<file path="config.mk">
export PLATFORM = ihp-sg13g2
export DESIGN_NAME = wb_master_pipelined_flat
export DESIGN_NICKNAME = d
export VERILOG_FILES = /design/src/rtl/wb_master_pipelined_if.sv /design/src/rtl/wb_master_pipelined.sv /design/src/flat_wrapper.sv
export SDC_FILE = /design/constraint.sdc
export NUM_CORES = 1
export LEC_CHECK = 0
export ABC_AREA = 1
export BUFFER_PORTS_ARGS = -buffer_cell sg13g2_buf_2
export CORE_UTILIZATION = 25
export DETAILED_ROUTE_END_ITERATION = 8
export GPL_TIMING_DRIVEN = 0
export MAX_ROUTING_LAYER = Metal4
export PLACE_DENSITY_LB_ADDON = 0.12
export SYNTH_ARGS = -nofsm -noshare
export SYNTH_HDL_FRONTEND = slang
export SYNTH_SLANG_ARGS = --single-unit
</file>
<file path="constraint.sdc">
create_clock -name clk -period 3.7 [get_ports clk]
set_clock_uncertainty 0.15 [all_clocks]
set_input_delay 0.185 -clock clk [delete_from_list [all_inputs] [get_ports clk]]
set_output_delay 0.185 -clock clk [all_outputs]
set_load 0.05 [all_outputs]
</file>
<file path="src/rtl/wb_master_pipelined_if.sv">
`default_nettype none
// ============================================================================
//  Module      : wb_master_pipelined_if
//  Description : Command, write/read data streams and Wishbone pipelined bus
//                bundle for wb_master_pipelined. The master modport is the
//                bus master's view; the slave modport is the environment's.
//  Revision    : 1.0 - initial release
// ============================================================================
interface wb_master_pipelined_if #(
    parameter int ADR_W = 16,
    parameter int DAT_W = 16,
    parameter int LEN_W = 8
);
    // command channel
    logic             cmd_valid;
    logic             cmd_ready;
    logic             cmd_we;
    logic [ADR_W-1:0] cmd_adr;
    logic [LEN_W-1:0] cmd_len;
    // write data stream
    logic [DAT_W-1:0] wdata;
    logic             wdata_valid;
    logic             wdata_ready;
    // read data stream and completion
    logic [DAT_W-1:0] rdata;
    logic             rdata_valid;
    logic             done;
    // Wishbone pipelined bus
    logic             cyc;
    logic             stb;
    logic             we;
    logic [ADR_W-1:0] adr;
    logic [DAT_W-1:0] dat_o;
    logic [DAT_W-1:0] dat_i;
    logic             ack;
    logic             stall;

    modport master (
        input  cmd_valid, cmd_we, cmd_adr, cmd_len, wdata, wdata_valid,
        input  dat_i, ack, stall,
        output cmd_ready, wdata_ready, rdata, rdata_valid, done,
        output cyc, stb, we, adr, dat_o
    );

    modport slave (
        output cmd_valid, cmd_we, cmd_adr, cmd_len, wdata, wdata_valid,
        output dat_i, ack, stall,
        input  cmd_ready, wdata_ready, rdata, rdata_valid, done,
        input  cyc, stb, we, adr, dat_o
    );
endinterface
`default_nettype wire

</file>
<file path="src/rtl/wb_master_pipelined.sv">
`default_nettype none
// ============================================================================
//  Module      : wb_master_pipelined
//  Description : Wishbone classic-pipelined bus master. Converts one command
//                (direction, start address, length) into a burst of pipelined
//                strobes, honours STALL, bounds outstanding acknowledges and
//                streams write data in / read data out.
//  Revision    : 1.0 - initial release
// ============================================================================
module wb_master_pipelined #(
    parameter int ADR_W   = 16,
    parameter int DAT_W   = 16,
    parameter int LEN_W   = 8,
    parameter int MAX_OUT = 4
) (
    input  logic                  clk,
    input  logic                  rst,
    wb_master_pipelined_if.master bus
);
    localparam int c_pend_w = $clog2(MAX_OUT + 1);
    localparam int c_cnt_w  = LEN_W + 1;
    localparam logic [c_pend_w-1:0] c_max_out = c_pend_w'(MAX_OUT);

    localparam logic [1:0] c_st_idle  = 2'd0;
    localparam logic [1:0] c_st_bus   = 2'd1;
    localparam logic [1:0] c_st_drain = 2'd2;

    logic [1:0]          r_state;
    logic [1:0]          w_state_nxt;
    logic                r_cyc;
    logic                r_stb;
    logic                r_we;
    logic [ADR_W-1:0]    r_adr;
    logic [ADR_W-1:0]    r_next_adr;
    logic [DAT_W-1:0]    r_dat_o;
    logic [DAT_W-1:0]    r_rdata;
    logic                r_rdata_valid;
    logic                r_done;
    logic [c_cnt_w-1:0]  r_to_load;   // strobes still to be loaded
    logic [c_pend_w-1:0] r_pending;   // accepted but not yet acknowledged

    logic                w_idle;
    logic                w_take;
    logic                w_accept;
    logic                w_ack_ok;
    logic [c_pend_w-1:0] w_pend_nxt;
    logic [c_cnt_w-1:0]  w_cmd_total;
    logic [c_cnt_w-1:0]  w_left;
    logic                w_cur_we;
    logic [ADR_W-1:0]    w_base_adr;
    logic                w_issuing;
    logic                w_load;
    logic                w_last_acc;
    logic                w_finish;

    assign w_idle   = (r_state == c_st_idle);
    assign w_take   = w_idle & bus.cmd_valid;
    assign w_accept = r_stb & ~bus.stall;
    // stray acks (bus idle or nothing outstanding) are dropped
    assign w_ack_ok = bus.ack & r_cyc & (r_pending != '0);
    assign w_pend_nxt = r_pending + c_pend_w'(w_accept) - c_pend_w'(w_ack_ok);

    // length 0 encodes a full 2**LEN_W burst
    assign w_cmd_total = (bus.cmd_len == '0) ? {1'b1, {LEN_W{1'b0}}}
                                             : {1'b0, bus.cmd_len};

    // the first strobe is loaded straight from the command in the accept cycle
    assign w_left     = w_idle ? w_cmd_total : r_to_load;
    assign w_cur_we   = w_idle ? bus.cmd_we  : r_we;
    assign w_base_adr = w_idle ? bus.cmd_adr : r_next_adr;
    assign w_issuing  = w_take | (r_state == c_st_bus);

    assign w_load = w_issuing & (w_left != '0) & (w_pend_nxt < c_max_out) &
                    (~r_stb | w_accept) & (~w_cur_we | bus.wdata_valid);

    assign w_last_acc = (r_state == c_st_bus) & w_accept & (r_to_load == '0);
    assign w_finish   = (r_state == c_st_drain) & w_ack_ok & (w_pend_nxt == '0);

    // next-state decode: issue strobes, then wait out the acks
    always_comb begin
        w_state_nxt = r_state;
        case (r_state)
            c_st_idle:  if (w_take)     w_state_nxt = c_st_bus;
            c_st_bus:   if (w_last_acc) w_state_nxt = c_st_drain;
            c_st_drain: if (w_finish)   w_state_nxt = c_st_idle;
            default:                    w_state_nxt = c_st_idle;
        endcase
    end

    // state register
    always_ff @(posedge clk) begin
        if (rst) r_state <= c_st_idle;
        else     r_state <= w_state_nxt;
    end

    // bus outputs, burst counters and read-data capture
    always_ff @(posedge clk) begin
        if (rst) begin
            r_cyc         <= 1'b0;
            r_stb         <= 1'b0;
            r_we          <= 1'b0;
            r_adr         <= '0;
            r_next_adr    <= '0;
            r_dat_o       <= '0;
            r_rdata       <= '0;
            r_rdata_valid <= 1'b0;
            r_done        <= 1'b0;
            r_to_load     <= '0;
            r_pending     <= '0;
        end else begin
            r_pending     <= w_pend_nxt;
            r_done        <= w_finish;
            r_rdata_valid <= w_ack_ok & ~r_we;
            if (w_ack_ok & ~r_we) r_rdata <= bus.dat_i;
            if (w_take) begin
                r_we  <= bus.cmd_we;
                r_cyc <= 1'b1;
            end
            if (w_issuing) begin
                r_to_load  <= w_left - c_cnt_w'(w_load);
                r_next_adr <= w_base_adr + ADR_W'(w_load);
            end
            // a stalled strobe keeps adr/dat_o because no load can happen
            if (w_load) begin
                r_stb <= 1'b1;
                r_adr <= w_base_adr;
                if (w_cur_we) r_dat_o <= bus.wdata;
            end else if (w_accept) begin
                r_stb <= 1'b0;
            end
            if (w_finish) begin
                r_cyc <= 1'b0;
                r_stb <= 1'b0;
            end
        end
    end

    assign bus.cmd_ready   = w_idle;
    assign bus.wdata_ready = w_load & w_cur_we;
    assign bus.rdata       = r_rdata;
    assign bus.rdata_valid = r_rdata_valid;
    assign bus.done        = r_done;
    assign bus.cyc         = r_cyc;
    assign bus.stb         = r_stb;
    assign bus.we          = r_we;
    assign bus.adr         = r_adr;
    assign bus.dat_o       = r_dat_o;
endmodule
`default_nettype wire

</file>
<file path="src/flat_wrapper.sv">
// flat-port wrapper written by rule: the top's interface ports become plain ports
module wb_master_pipelined_flat 
#(
    parameter int ADR_W   = 16,
    parameter int DAT_W   = 16,
    parameter int LEN_W   = 8,
    parameter int MAX_OUT = 4
)
  (clk, rst, bus_cmd_valid, bus_cmd_we, bus_cmd_adr, bus_cmd_len, bus_wdata, bus_wdata_valid, bus_dat_i, bus_ack, bus_stall, bus_cmd_ready, bus_wdata_ready, bus_rdata, bus_rdata_valid, bus_done, bus_cyc, bus_stb, bus_we, bus_adr, bus_dat_o);
  wb_master_pipelined_if #(.ADR_W(ADR_W), .DAT_W(DAT_W), .LEN_W(LEN_W)) bus_i ();
  input  logic clk;
  input  logic rst;
  input wire logic [$bits(bus_i.cmd_valid)-1:0] bus_cmd_valid;
  input wire logic [$bits(bus_i.cmd_we)-1:0] bus_cmd_we;
  input wire logic [$bits(bus_i.cmd_adr)-1:0] bus_cmd_adr;
  input wire logic [$bits(bus_i.cmd_len)-1:0] bus_cmd_len;
  input wire logic [$bits(bus_i.wdata)-1:0] bus_wdata;
  input wire logic [$bits(bus_i.wdata_valid)-1:0] bus_wdata_valid;
  input wire logic [$bits(bus_i.dat_i)-1:0] bus_dat_i;
  input wire logic [$bits(bus_i.ack)-1:0] bus_ack;
  input wire logic [$bits(bus_i.stall)-1:0] bus_stall;
  output wire logic [$bits(bus_i.cmd_ready)-1:0] bus_cmd_ready;
  output wire logic [$bits(bus_i.wdata_ready)-1:0] bus_wdata_ready;
  output wire logic [$bits(bus_i.rdata)-1:0] bus_rdata;
  output wire logic [$bits(bus_i.rdata_valid)-1:0] bus_rdata_valid;
  output wire logic [$bits(bus_i.done)-1:0] bus_done;
  output wire logic [$bits(bus_i.cyc)-1:0] bus_cyc;
  output wire logic [$bits(bus_i.stb)-1:0] bus_stb;
  output wire logic [$bits(bus_i.we)-1:0] bus_we;
  output wire logic [$bits(bus_i.adr)-1:0] bus_adr;
  output wire logic [$bits(bus_i.dat_o)-1:0] bus_dat_o;
  assign bus_i.cmd_valid = bus_cmd_valid;
  assign bus_i.cmd_we = bus_cmd_we;
  assign bus_i.cmd_adr = bus_cmd_adr;
  assign bus_i.cmd_len = bus_cmd_len;
  assign bus_i.wdata = bus_wdata;
  assign bus_i.wdata_valid = bus_wdata_valid;
  assign bus_i.dat_i = bus_dat_i;
  assign bus_i.ack = bus_ack;
  assign bus_i.stall = bus_stall;
  assign bus_cmd_ready = bus_i.cmd_ready;
  assign bus_wdata_ready = bus_i.wdata_ready;
  assign bus_rdata = bus_i.rdata;
  assign bus_rdata_valid = bus_i.rdata_valid;
  assign bus_done = bus_i.done;
  assign bus_cyc = bus_i.cyc;
  assign bus_stb = bus_i.stb;
  assign bus_we = bus_i.we;
  assign bus_adr = bus_i.adr;
  assign bus_dat_o = bus_i.dat_o;
  wb_master_pipelined #(.ADR_W(ADR_W), .DAT_W(DAT_W), .LEN_W(LEN_W), .MAX_OUT(MAX_OUT)) u_core (.clk(clk), .rst(rst), .bus(bus_i));
endmodule
</file>
After elaboration in Yosys (flattened, before gate mapping)
Cells that the tools add are included.
{"block": "op_classes", "n_addsub": 4, "eq_ne": 5, "n_reduce_logical": 10, "n_mux": 10, "magnitude_cmp": 1, "bitwise_logic": 21}
{"cell": "$mux 9", "count": 2}
{"cell": "$add 16x1->16", "count": 1}
{"cell": "$mux 16", "count": 1}
{"cell": "$and 1x1->1", "count": 14}
{"cell": "$logic_not 9->1", "count": 1}
{"cell": "$reduce_bool 9->1", "count": 1}
{"cell": "$sub 9x1->9", "count": 1}
{"cell": "$logic_not 8->1", "count": 1}
{"cell": "$mux 2", "count": 3}
{"cell": "$pmux 2 s3", "count": 1}
{"cell": "$ne 2x1->1 const B", "count": 2}
{"cell": "$not 1->1", "count": 4}
{"cell": "$add 3x1->3", "count": 1}
{"cell": "$logic_not 3->1", "count": 1}
{"cell": "$lt 3x3->1 const B", "count": 1}
{"cell": "$mux 1", "count": 3}
{"cell": "$or 1x1->1", "count": 3}
{"cell": "$reduce_and 3->1", "count": 1}
{"cell": "$reduce_bool 3->1", "count": 1}
{"cell": "$sub 3x1->3", "count": 1}
{"cell": "$eq 2x1->1 const B", "count": 1}
{"cell": "$eq 2x2->1 const B", "count": 1}
{"cell": "$logic_not 2->1", "count": 1}
{"cell": "$ne 2x2->1 const B", "count": 1}
{"cell": "other kinds (3)", "count": 3}
{"block": "word_totals", "regBits": 83, "elab_cells": 63}

Logic depth before layout (Yosys ltp)
Gate-level depths: netlist (run 1).
{"block": "depth", "depth_word": 9, "ltp_mapped": 19}

Worst setup path before layout (run 1)
OpenSTA, ideal clock, no wires.
{"block": "synth_timing", "path_kind": "register -> register", "startpoint": "register u_core.r_cyc, in the netlist u_core.bus.cyc", "endpoint": "register u_core.r_next_adr[15]", "setup_ns": 0.118, "path_buffers": 0, "synth_period_minus_slack_ns": 2.530, "t_arrival_ns": 2.261, "setup_slack_ns": 1.170, "t_required_ns": 3.432, "stages_incl_launch_ff": 19, "path_cell_list": "dfrbpq_1 -> nand2_2 -> nor3_2 -> nor2b_1 -> nor2b_2 -> nand2_1 -> nand2_1 -> nand2_1 -> nand2_2 -> nand4_1 -> nor3_2 -> nand4_1 -> nor3_2 -> nand4_1 -> nor3_2 -> nand2_1 -> nand2_1 -> nor2b_2 -> nor2b_2"}
{"block": "synth_via", "elab_chain_cells": 8}
{"element": "from (decl)", "line": "wb_master_pipelined.sv:30", "text": "logic r_cyc;"}
{"element": "from (signal assigned)", "line": "wb_master_pipelined.sv:99", "text": "r_cyc <= 1'b0;"}
{"element": "from (signal assigned)", "line": "wb_master_pipelined.sv:117", "text": "r_cyc <= 1'b1;"}
{"element": "from (signal assigned)", "line": "wb_master_pipelined.sv:132", "text": "r_cyc <= 1'b0;"}
{"element": "$and 1x1->1 (2 in series)", "line": "wb_master_pipelined.sv:60", "text": "assign w_ack_ok = bus.ack & r_cyc & (r_pending != '0);"}
{"element": "$sub 3x1->3", "line": "wb_master_pipelined.sv:61", "text": "assign w_pend_nxt = r_pending + c_pend_w'(w_accept) - c_pend_w'(w_ack_ok);"}
{"element": "$lt 3x3->1", "line": "wb_master_pipelined.sv:73", "text": "assign w_load = w_issuing & (w_left != '0) & (w_pend_nxt < c_max_out) &"}
{"element": "$and 1x1->1 (2 in series)", "line": "wb_master_pipelined.sv:73"}
{"element": "$and 1x1->1", "line": "wb_master_pipelined.sv:74", "text": "(~r_stb | w_accept) & (~w_cur_we | bus.wdata_valid);"}
{"element": "$add 16x1->16", "line": "wb_master_pipelined.sv:121", "text": "r_next_adr <= w_base_adr + ADR_W'(w_load);"}
{"element": "to (signal assigned)", "line": "wb_master_pipelined.sv:121"}
{"element": "to (decl)", "line": "wb_master_pipelined.sv:34", "text": "logic [ADR_W-1:0] r_next_adr;"}
No other way between the ends.
A chain may end at the register's enable or synchronous reset.

Final worst setup path (run 1)
{"block": "layout_timing", "startpoint": "register u_core.r_state[1]", "endpoint": "register u_core.r_next_adr[15]"}
{"block": "layout_via", "elab_chain_cells": 8, "elab_cells_between_ends": 15}
{"element": "from (decl)", "line": "wb_master_pipelined.sv:28", "text": "logic [1:0] r_state;"}
{"element": "from (signal assigned)", "line": "wb_master_pipelined.sv:92", "text": "if (rst) r_state <= c_st_idle;"}
{"element": "from (signal assigned)", "line": "wb_master_pipelined.sv:93", "text": "else r_state <= w_state_nxt;"}
{"element": "$logic_not 2->1", "line": "wb_master_pipelined.sv:56", "text": "assign w_idle = (r_state == c_st_idle);"}
{"element": "$mux 9 or $and 1x1->1 (tied branches)", "line": "wb_master_pipelined.sv:68, wb_master_pipelined.sv:57"}
{"element": "$reduce_bool 9->1 or $or 1x1->1 (tied branches)", "line": "wb_master_pipelined.sv:73, wb_master_pipelined.sv:71"}
{"element": "$and 1x1->1 (3 in series)", "line": "wb_master_pipelined.sv:73"}
{"element": "$and 1x1->1", "line": "wb_master_pipelined.sv:74"}
{"element": "$add 16x1->16", "line": "wb_master_pipelined.sv:121"}
Parallel ways exist; a longest one is shown, timed or not.

==> metrics.sh, run 1 <==
RUN_STATUS='complete, but fails checks'
FAILED_CHECKS='fanout limit'
WL_METAL3_MM=8.69
TIGHTEST_SLEW_NS=0.293
TAP_CELLS=0
YOSYSUNIQUECELLTYPES=27
STATIC_LEAK_uW=1.27
TIMING.FINAL.MAX_SLEW_VIOLATIONS=0
WORSTSETUPENDPOINTTYPE='flip-flop'
HOLD_END='u_core.bus.adr[1]'
CTS_BUFFER_DEPTH=2
ANTENNA_CELLS=0
FIN_CRIT_NS=3.16
CRITPATHKIND='flip-flop to flip-flop'
ROUTE.FINAL.WIRE_LENGTH_MM=20.0
CRIT_FANOUT=8
MOST-COMMON-LAYOUT-CELLS='116 x sg13g2_buf_2, 89 x sg13g2_a21oi_1, 83 x sg13g2_dfrbpq_1, 83 x sg13g2_tiehi'
CRITPATHREQUIREDTIME_NS=3.73
SYNTH_AREA_SQ_UM=7690
GRT_FIRST_PASS_WIRELENGTH_MM=30.4
DRT.ANTENNA.VIOLATING_NETS=0
CTS.SINK_COUNT=83
MAX_FREQ_MHz=317
H-TREE-DEPTH=4
DRC=0
VIAS=4045
IO-PIN-COUNT=118
WORST_R2R_PATH_DEPTH=18
FINALSETUPTNS_NS=0
DIE_AREA_SQ_UM=44200
WORST_SETUP_HOLD_PATH_CLK_SLEW_NS=0.03
REG2REG_SETUP_SLACK_NS=0.54
MOSTFREQUENTLAYOUTCELL='sg13g2_buf_2'
PORT_BUFFERS=116
CTS_BUF_COUNT=17
ANTENNA_FOUND_INITIAL=0
SLEW-LIMIT-HEADROOM_PCT=88.3
IRDROPWORSTVDD_V=0.00353
CLOCK_INSERTION_DELAY_AT_THE_LATER_PIN_OF_THE_SKEW_REPORT_NS=0.30
MAX-CAP-VIOLATIONS=0
STARTPOINT_TYPE='flip-flop'
POST_CTS_RESIZED=0
RSZ0062_AT_GRT='no'
DETAILEDROUTE.FIRSTITERATIONVIOLATIONS=121
FLOORPLAN.INITIALDENSITY_PCT=25.3
POSTSYNTHCELLCOUNT=502
CHIPHEIGHT_UM=210
FIRST_GLOBAL_VIAS=4378
DETAILROUTE.WIRELENGTH.METAL4_UM=281
SYNTH-WARNING-COUNT=1
DIE_W_UM=210
TIMING.RR.START='u_core.r_state[1]'
SYNTH_TOP_AREA_CELL='sg13g2_dfrbpq_1'
WL_PER_CELL_UM=25.2
SYNTH_TOP_AREA_SHARE_PCT=52.9
CLOCK_TREE_FROM_TRITONCTS='done'
HOLD_START='rst'
DRT-METAL2-WL_MM=11.0
FINALHOLDVIOLCOUNT=0
POWER_DENSITY_CELLS_nW_PER_UM2=274
DESIGN.CORE.AREA_SQ_UM=30400
DRV_FANOUT=1
GRTUSAGETOTAL_PCT=8.61
CRIT-REG2REG-CAPTURE='u_core.r_next_adr[15]'
PERIOD_SHARE_PCT=85.3
HOLD_PATH_DEPTH=2
CORE.ROWCOUNT=46
AVGVIACOUNTPERCELL=5.10
LARGEST_CELLS_BY_AREA_AFTER_SYNTHESIS='sg13g2_dfrbpq_1 53%, sg13g2_a21oi_1 11%, sg13g2_o21ai_1 9.7%'
SYN2LAYOUT_AREA_GROWTH_PCT=42.3
YOSYS_REGISTER_BITS=83
SYNTH_FF_TYPE='sg13g2_dfrbpq_1'
GLOBALROUTE.TOTALOVERFLOW=0
FINALSETUPVIOLATIONS=0
GRT_MAX_DEGREE=17
DRTPASS1ITERATIONS=4
YOSYSSEQAREASHARE_PCT=52.9
DRIVE_ABOVE_1_SHARE_PCT=19.4
FINALWEIGHTEDCONGESTION=0.646
NNETSFINAL=845
CTSROOTBUFFERMASTER='sg13g2_buf_8'
WORST_HOLD_SLACK_NS=0.0223
HPWLAFTERDP_MM=16.0
WORST-ENDPOINT-ARRIVAL_NS=3.19
SYNTHESIS.AREA_PER_INSTANCE_SQ_UM=15.3
HOLD_CLASS='input port to flip-flop'
[metal layers]
layer	GRT usage (%)	share of wire, %
Metal5	-	0
Metal2	16.0	55
Metal4	0.0502	1.4
Metal3	9.52	44
[Yosys cell counts, types with 10 or more instances]
master,number
sg13g2_o21ai_1,82
sg13g2_nor2b_1,12
sg13g2_inv_1,69
sg13g2_buf_1,26
sg13g2_a21oi_1,89
sg13g2_nor2_1,31
sg13g2_xnor2_1,10
sg13g2_dfrbpq_1,83
sg13g2_nand2_1,33
sg13g2_nand2b_1,17
[registers in the layout, indices dropped and copies added (netlist names)]
name                    cells
u_core.bus.adr             16
u_core.bus.dat_o           16
u_core.bus.rdata           16
u_core.r_next_adr          16
u_core.r_to_load            9
u_core.r_pending            3
u_core.r_state              2
u_core.bus.cyc              1
u_core.bus.done             1
u_core.bus.rdata_valid      1
u_core.bus.stb              1
u_core.bus.we               1
[final cells by class]
type | instances | area, sq um
clock inverters | 13 | 70.8
plain buffers | 29 | 250
flip-flops and latches | 83 | 4070
multi-input cells | 320 | 2990
fillers | 2026 | 19400
inverters | 69 | 376
repair buffers | 179 | 1840
clock buffers | 17 | 749
tie cells | 83 | 602
[cell families after synthesis]
| family | synth area share (%) |
|---|---|
| compound gates | 21.0 |
| xor+xnor | 3.02 |
| buf+inv | 8.14 |
| flops | 52.9 |
| mux | 0.236 |
| other cells | 0.0944 |
| simple gates | 14.6 |
[how the worst max path moves through the flow]
stage	end	start	slack, ns
6_report	u_core.r_next_adr[15]	u_core.r_state[1]	0.54
3_3_place_gp	u_core.r_next_adr[15]	u_core.r_state[1]	0.78
5_1_grt	u_core.r_next_adr[15]	u_core.r_state[1]	0.18
3_5_place_dp	u_core.r_next_adr[15]	u_core.r_state[1]	0.52
2_1_floorplan	u_core.r_next_adr[15]	u_core.bus.cyc	1.17
4_1_cts	u_core.r_next_adr[15]	u_core.r_state[1]	0.49
[power by group]
part           switching, uW  internal [uW]  total (uW)
Clock                    310            658         969
Combinational            397            209         606
Sequential              44.5           1380        1430
Total                    751           2250        3000
[timing repair]
action | CTS | global route
hold endpoints to repair | 36 | 0
hold buffers | 36 | 0
setup buffers | 0 | 0
[metrics by stage]
step	util (%)	setup WS [ns]	area [sq um]	total power (uW)	cells
floorplan	-	1.17	8280	1820	584
global placement	30.7	0.784	9330	2000	700
detailed placement	31.4	0.520	9530	2030	727
CTS	36.0	0.493	10900	3040	793
global route	36.0	0.182	10900	3130	793
finish	36.0	0.545	10900	3000	793
[critical path: stages, from the launching register on]
cell and delay [ns]:
sg13g2_dfrbpq_1 0.22, sg13g2_nor2_2 0.16, sg13g2_nand2_2 0.14, sg13g2_nand2b_2 0.06, sg13g2_buf_8 0.08, sg13g2_buf_1 0.18
sg13g2_nand2_2 0.08, sg13g2_a21oi_2 0.07, sg13g2_nor2b_2 0.13, sg13g2_nand4_1 0.27, sg13g2_nor3_2 0.20, sg13g2_nand4_1 0.31
sg13g2_nor3_2 0.22, sg13g2_nand4_1 0.32, sg13g2_nor3_2 0.20, sg13g2_nand2_1 0.08, sg13g2_nand2_1 0.04, sg13g2_nor2b_2 0.10
sg13g2_nor2b_2 0.03
Note: power is estimated with default switching activity, not from simulation.
==> run 2, diff against run 1 <==
--- a/config.mk
+++ b/config.mk
@@ -8,6 +8,7 @@
 export ABC_AREA = 1
 export BUFFER_PORTS_ARGS = -buffer_cell sg13g2_buf_2
 export CORE_UTILIZATION = 25
+export CTS_BUF_LIST = sg13g2_buf_16
 export DETAILED_ROUTE_END_ITERATION = 8
 export GPL_TIMING_DRIVEN = 0
 export MAX_ROUTING_LAYER = Metal4
==> metrics.sh, run 2 (synthesis gave the netlist of run 1 again) <==
RUN_STATUS='complete, but fails checks'
FAILED_CHECKS='fanout limit'
FLOORPLAN.INITIALDENSITY_PCT=25.3
CP_TOP_FAMILY='simple AND/OR/NAND/NOR gates'
SYN2LAYOUT_AREA_GROWTH_PCT=37.3
GRTUSAGETOTAL_PCT=8.40
DESIGN.CORE.AREA_SQ_UM=30400
RSZ0062_AT_GRT='no'
CRITPATHKIND='flip-flop to flip-flop'
FIN_CRIT_NS=3.15
CORE.ROWCOUNT=46
TAP_CELLS=0
FINALHOLDVIOLCOUNT=0
PERIOD_SHARE_PCT=85.2
FINALSETUPTNS_NS=0
MOST-COMMON-LAYOUT-CELLS='116 x sg13g2_buf_2, 89 x sg13g2_a21oi_1, 83 x sg13g2_dfrbpq_1, 83 x sg13g2_tiehi'
WORST_PATH_LARGEST_CELL_DELAY_NS=0.32
POWER_DENSITY_CELLS_nW_PER_UM2=284
VIAS=3908
STARTPOINT_TYPE='flip-flop'
PORT_BUFFERS=116
DRT.ANTENNA.VIOLATING_NETS=0
ROUTE.FINAL.WIRE_LENGTH_MM=19.6
IO-PIN-COUNT=118
DIE_W_UM=210
DRV_FANOUT=1
AVGVIACOUNTPERCELL=5.09
PLACEMENT.SETUP.WORST_SLACK_NS=0.520
FIRST_GLOBAL_VIAS=4235
CTSROOTBUFFERMASTER='sg13g2_buf_16'
MOSTFREQUENTLAYOUTCELL='sg13g2_buf_2'
WORSTSETUPENDPOINTTYPE='flip-flop'
WORSTPATHCELLLIST='nor2_2, nand2_2, nand2b_2, buf_8, buf_1, nand2_2, a21oi_2, nor2b_2, nand4_1, nor3_2, nand4_1, nor3_2, nand4_1, nor3_2, nand2_1, nand2_1, nor2b_2, nor2b_2'
STATIC_LEAK_uW=1.28
CLOCK_TREE_FROM_TRITONCTS='done'
SLOWEST_STAGE_CELL_CRIT_PATH='sg13g2_nand4_1'
POST-LAYOUT-TOTAL-POWER_uW=3000
GRT_MAX_DEGREE=17
CLOCK_INSERTION_DELAY_AT_THE_LATER_PIN_OF_THE_SKEW_REPORT_NS=0.22
TIMING.CRITICAL_PATH.BUF_INV=2
DRTPASS1ITERATIONS=4
FIN_UTIL_PCT=34.7
FINALWEIGHTEDCONGESTION=0.646
CHIPHEIGHT_UM=210
CTS_BUF_COUNT=17
GLOBALROUTE.TOTALOVERFLOW=0
CRITPATHREQUIREDTIME_NS=3.65
CRIT_FANOUT=8
TIMING.FINAL.MAX_SLEW_VIOLATIONS=0
TIGHTEST_SLEW_NS=0.297
ANTENNA_CELLS=0
POST_CTS_RESIZED=0
SLEW-LIMIT-HEADROOM_PCT=88.1
GRT_FIRST_PASS_WIRELENGTH_MM=29.5
DRC=0
CTS.SINK_COUNT=83
CTS_BUFFER_DEPTH=2
DETAILEDROUTE.FIRSTITERATIONVIOLATIONS=133
WORST_SETUP_HOLD_PATH_CLK_SLEW_NS=0.02
HPWLAFTERDP_MM=16.0
HOLD_CLASS='input port to flip-flop'
MAX_FREQ_MHz=317
DRIVE_ABOVE_1_SHARE_PCT=20.1
FINALSETUPVIOLATIONS=0
NNETSFINAL=820
WORST_HOLD_SLACK_NS=0.0256
IRDROPWORSTVDD_V=0.00188
ANTENNA_FOUND_INITIAL=0
WL_PER_CELL_UM=25.5
FIN_WS_NS=0.548
MAX-CAP-VIOLATIONS=0
DIE_AREA_SQ_UM=44200
H-TREE-DEPTH=4
WORST-ENDPOINT-ARRIVAL_NS=3.10
==> run 2: cell count changes in the layout (fill, tap and decap cells not counted) <==
cell,delta
sg13g2_buf_16,+1
sg13g2_dlygate4sd3_1,-25
sg13g2_buf_8,-1
==> run 2: worst reg2reg max path, stage delays in order, from the launching register on <==
cell and delay [ns]:
sg13g2_dfrbpq_1 0.22, sg13g2_nor2_2 0.16, sg13g2_nand2_2 0.14, sg13g2_nand2b_2 0.06, sg13g2_buf_8 0.08, sg13g2_buf_1 0.18, sg13g2_nand2_2 0.08, sg13g2_a21oi_2 0.07
sg13g2_nor2b_2 0.13, sg13g2_nand4_1 0.27, sg13g2_nor3_2 0.20, sg13g2_nand4_1 0.30, sg13g2_nor3_2 0.22, sg13g2_nand4_1 0.32, sg13g2_nor3_2 0.20, sg13g2_nand2_1 0.08
sg13g2_nand2_1 0.04, sg13g2_nor2b_2 0.10, sg13g2_nor2b_2 0.03
==> run 2: final timing paths <==
check	startpoint	slack [ns]	to	depth (start not counted)
min	bus_wdata[15]	0.03	u_core.bus.dat_o[15]	3
max reg2reg	u_core.r_state[1]	0.55	u_core.r_next_adr[15]	18
min reg2reg	u_core.bus.dat_o[4]	0.13	u_core.bus.dat_o[4]	2
max	u_core.r_state[1]	0.55	u_core.r_next_adr[15]	18
==> run 2: where the power goes <==
part           internal (uW)  switching, uW
clock                    673            311
sequential              1380           44.2
combinational            195            393
total                   2250            748
==> run 2: layout make-up <==
class	instances	area, sq um
inverter	69	376
multi-input combinational	320	2990
fill	2056	19800
buffer	29	250
clock buffer	17	771
tie	83	602
sequential	83	4070
clock inverter	13	70.8
timing repair buffer	154	1430
==> run 2: metrics by stage <==
step / cells / area [sq um]
6_report: 768 / 10600
5_1_grt: 768 / 10600
4_1_cts: 761 / 10400
3_5_place_dp: 727 / 9530
3_3_place_gp: 700 / 9330
2_1_floorplan: 584 / 8280
==> run 2: routing by layer <==
| metal | track usage [%] | wire (um) |
|---|---|---|
| Metal5 | - | 0 |
| Metal4 | 0.0502 | 230 |
| Metal2 | 15.5 | 10700 |
| Metal3 | 9.40 | 8580 |
==> run 2: timing repair <==
item	4_1_cts	5_1_grt
hold buffers	4	7
endpoints found under the hold margin	4	7
setup buffers	0	0
==> run 3, diff against run 2 <==
--- a/config.mk
+++ b/config.mk
@@ -13,6 +13,7 @@
 export GPL_TIMING_DRIVEN = 0
 export MAX_ROUTING_LAYER = Metal4
 export PLACE_DENSITY_LB_ADDON = 0.12
+export RECOVER_POWER = 25
 export SYNTH_ARGS = -nofsm -noshare
 export SYNTH_HDL_FRONTEND = slang
 export SYNTH_SLANG_ARGS = --single-unit
==> metrics.sh, run 3 (synthesis gave the netlist of run 1 again) <==
RUN_STATUS='complete, but fails checks'
FAILED_CHECKS='fanout limit'
TIGHTEST_SLEW_NS=0.297
WORST_SETUP_HOLD_PATH_CLK_SLEW_NS=0.02
GRT_FIRST_PASS_WIRELENGTH_MM=29.5
FIRST_GLOBAL_VIAS=4235
MOST-COMMON-LAYOUT-CELLS='89 x sg13g2_a21oi_1, 87 x sg13g2_buf_1, 83 x sg13g2_dfrbpq_1, 83 x sg13g2_tiehi'
HOLD_END='u_core.bus.dat_o[15]'
ANTENNA_CELLS=0
CTS_BUFFER_DEPTH=2
CRITPATHKIND='flip-flop to flip-flop'
WORST-ENDPOINT-ARRIVAL_NS=3.10
FINALINSTANCEAREA_SQ_UM=10500
SLEW-LIMIT-HEADROOM_PCT=88.1
DETAILEDROUTE.FIRSTITERATIONVIOLATIONS=123
FLOORPLAN.INITIALDENSITY_PCT=25.3
CRITPATHREQUIREDTIME_NS=3.65
CRIT-REG2REG-CAPTURE='u_core.r_next_adr[15]'
WORST_HOLD_SLACK_NS=0.0265
PORT_BUFFERS=116
DRC=0
CTSROOTBUFFERMASTER='sg13g2_buf_16'
DESIGN.CORE.AREA_SQ_UM=30400
TAP_CELLS=0
WL_METAL3_MM=8.52
FINALSETUPVIOLATIONS=0
POWER_DENSITY_CELLS_nW_PER_UM2=285
DRTPASS1ITERATIONS=4
NNETSFINAL=820
DETAILROUTE.WIRELENGTH.METAL4_UM=230
DRIVE_ABOVE_1_SHARE_PCT=15.6
HPWLAFTERDP_MM=16.0
SYN2LAYOUT_AREA_GROWTH_PCT=36.5
CTS_BUF_COUNT=17
DRT-METAL2-WL_MM=10.7
CLOCK_INSERTION_DELAY_AT_THE_LATER_PIN_OF_THE_SKEW_REPORT_NS=0.22
CP_TOP_FAMILY='simple AND/OR/NAND/NOR gates'
CRIT_FANOUT=8
WORST_R2R_PATH_DEPTH=18
TIMING.FINAL.MAX_SLEW_VIOLATIONS=0
PERIOD_SHARE_PCT=85.2
AREA_POST_PLACEMENT_SQ_UM=9530
FINALSETUPTNS_NS=0
TIMING.CRITICAL_PATH.BUF_INV=2
CLOCK_TREE_FROM_TRITONCTS='done'
HOLD_CLASS='input port to flip-flop'
AVGVIACOUNTPERCELL=5.05
WORSTSETUPENDPOINTTYPE='flip-flop'
WORST_PATH_LARGEST_CELL_DELAY_NS=0.32
TIMING.RR.START='u_core.r_state[1]'
ANTENNA_FOUND_INITIAL=0
DIE_W_UM=210
POST_CTS.REPAIR.SETUP_BUFFERS=0
RSZ0062_AT_GRT='no'
STATIC_LEAK_uW=1.28
FINALWEIGHTEDCONGESTION=0.646
VIAS=3878
HOLD_PATH_DEPTH=3
ROUTE.FINAL.WIRE_LENGTH_MM=19.5
IRDROPWORSTVDD_V=0.00185
CTS.SINK_COUNT=83
DPL.CELL_COUNT=727
IO-PIN-COUNT=118
HOLD_START='bus_wdata[15]'
FIN_CRIT_NS=3.15
MAX-CAP-VIOLATIONS=0
CHIPHEIGHT_UM=210
DRV_FANOUT=1
GLOBALROUTE.TOTALOVERFLOW=0
REG2REG_SETUP_SLACK_NS=0.55
DRT.ANTENNA.VIOLATING_NETS=0
STARTPOINT_TYPE='flip-flop'
WORSTPATHCELLLIST='nor2_2, nand2_2, nand2b_2, buf_8, buf_1, nand2_2, a21oi_2, nor2b_2, nand4_1, nor3_2, nand4_1, nor3_2, nand4_1, nor3_2, nand2_1, nand2_1, nor2b_2, nor2b_2'
PLACEMENT.SETUP.WORST_SLACK_NS=0.520
FIN_WS_NS=0.546
WL_PER_CELL_UM=25.4
MAX_FREQ_MHz=317
GRTUSAGETOTAL_PCT=8.40
SLOWEST_STAGE_CELL_CRIT_PATH='sg13g2_nand4_1'
CORE.ROWCOUNT=46
FINALHOLDVIOLCOUNT=0
CRIT_START='u_core.r_state[1]'
GRT_MAX_DEGREE=17
H-TREE-DEPTH=4
STDCELL_COUNT=768
MOSTFREQUENTLAYOUTCELL='sg13g2_a21oi_1'
DIE_AREA_SQ_UM=44200
==> run 3: where the power goes <==
group / internal (uW) / switching (uW) / total (uW)
combinational: 185 / 392 / 577
sequential: 1380 / 43.3 / 1430
clock: 673 / 310 / 984
==> run 3: area by class of cell <==
| cell class | count | area (sq um) |
|---|---|---|
| Timing Repair Buffer | 154 | 1370 |
| Inverter | 69 | 376 |
| Sequential cell | 83 | 4070 |
| Clock inverter | 13 | 70.8 |
| Fill cell | 2075 | 19900 |
| Multi-Input combinational cell | 320 | 2990 |
| Buffer | 29 | 250 |
| Clock buffer | 17 | 771 |
| Tie cell | 83 | 602 |
==> run 3: worst reg2reg max path, delay by kind of cell, from the launching register on <==
family | cells | stage delay (ns)
simple gates | 15 | 2.33
buf+inv | 2 | 0.26
flops | 1 | 0.22
compound gates | 1 | 0.07
==> run 3: timing repair <==
action                    in CTS  in global routing
hold buffers                   4                  7
gates resized for setup        0                  0
hold endpoints to repair       4                  7
==> run 3: routing by layer <==
layer	GRT usage [%]	vias to the layer above	share of wire (%)
Metal1	-	2149	-
Metal2	15.5	1699	55
Metal3	9.40	30	44
Metal4	0.0502	0	1.2
Metal5	-	-	0
==> run 3: worst max-delay path by stage <==
stage / end / slack [ns] / cells after the start
finish: u_core.r_next_adr[15] / 0.55 / 18
global route: u_core.r_next_adr[15] / 0.18 / 18
CTS: u_core.r_next_adr[15] / 0.49 / 18
detailed placement: u_core.r_next_adr[15] / 0.52 / 18
global placement: u_core.r_next_adr[15] / 0.78 / 18
floorplan: u_core.r_next_adr[15] / 1.17 / 18
==> run 3: per-stage QoR <==
stage	utilization (%)	total power (uW)
floorplan	-	1820
global placement	30.7	2000
detailed placement	31.4	2030
CTS	34.4	3030
global route	34.5	3120
finish	34.5	2990
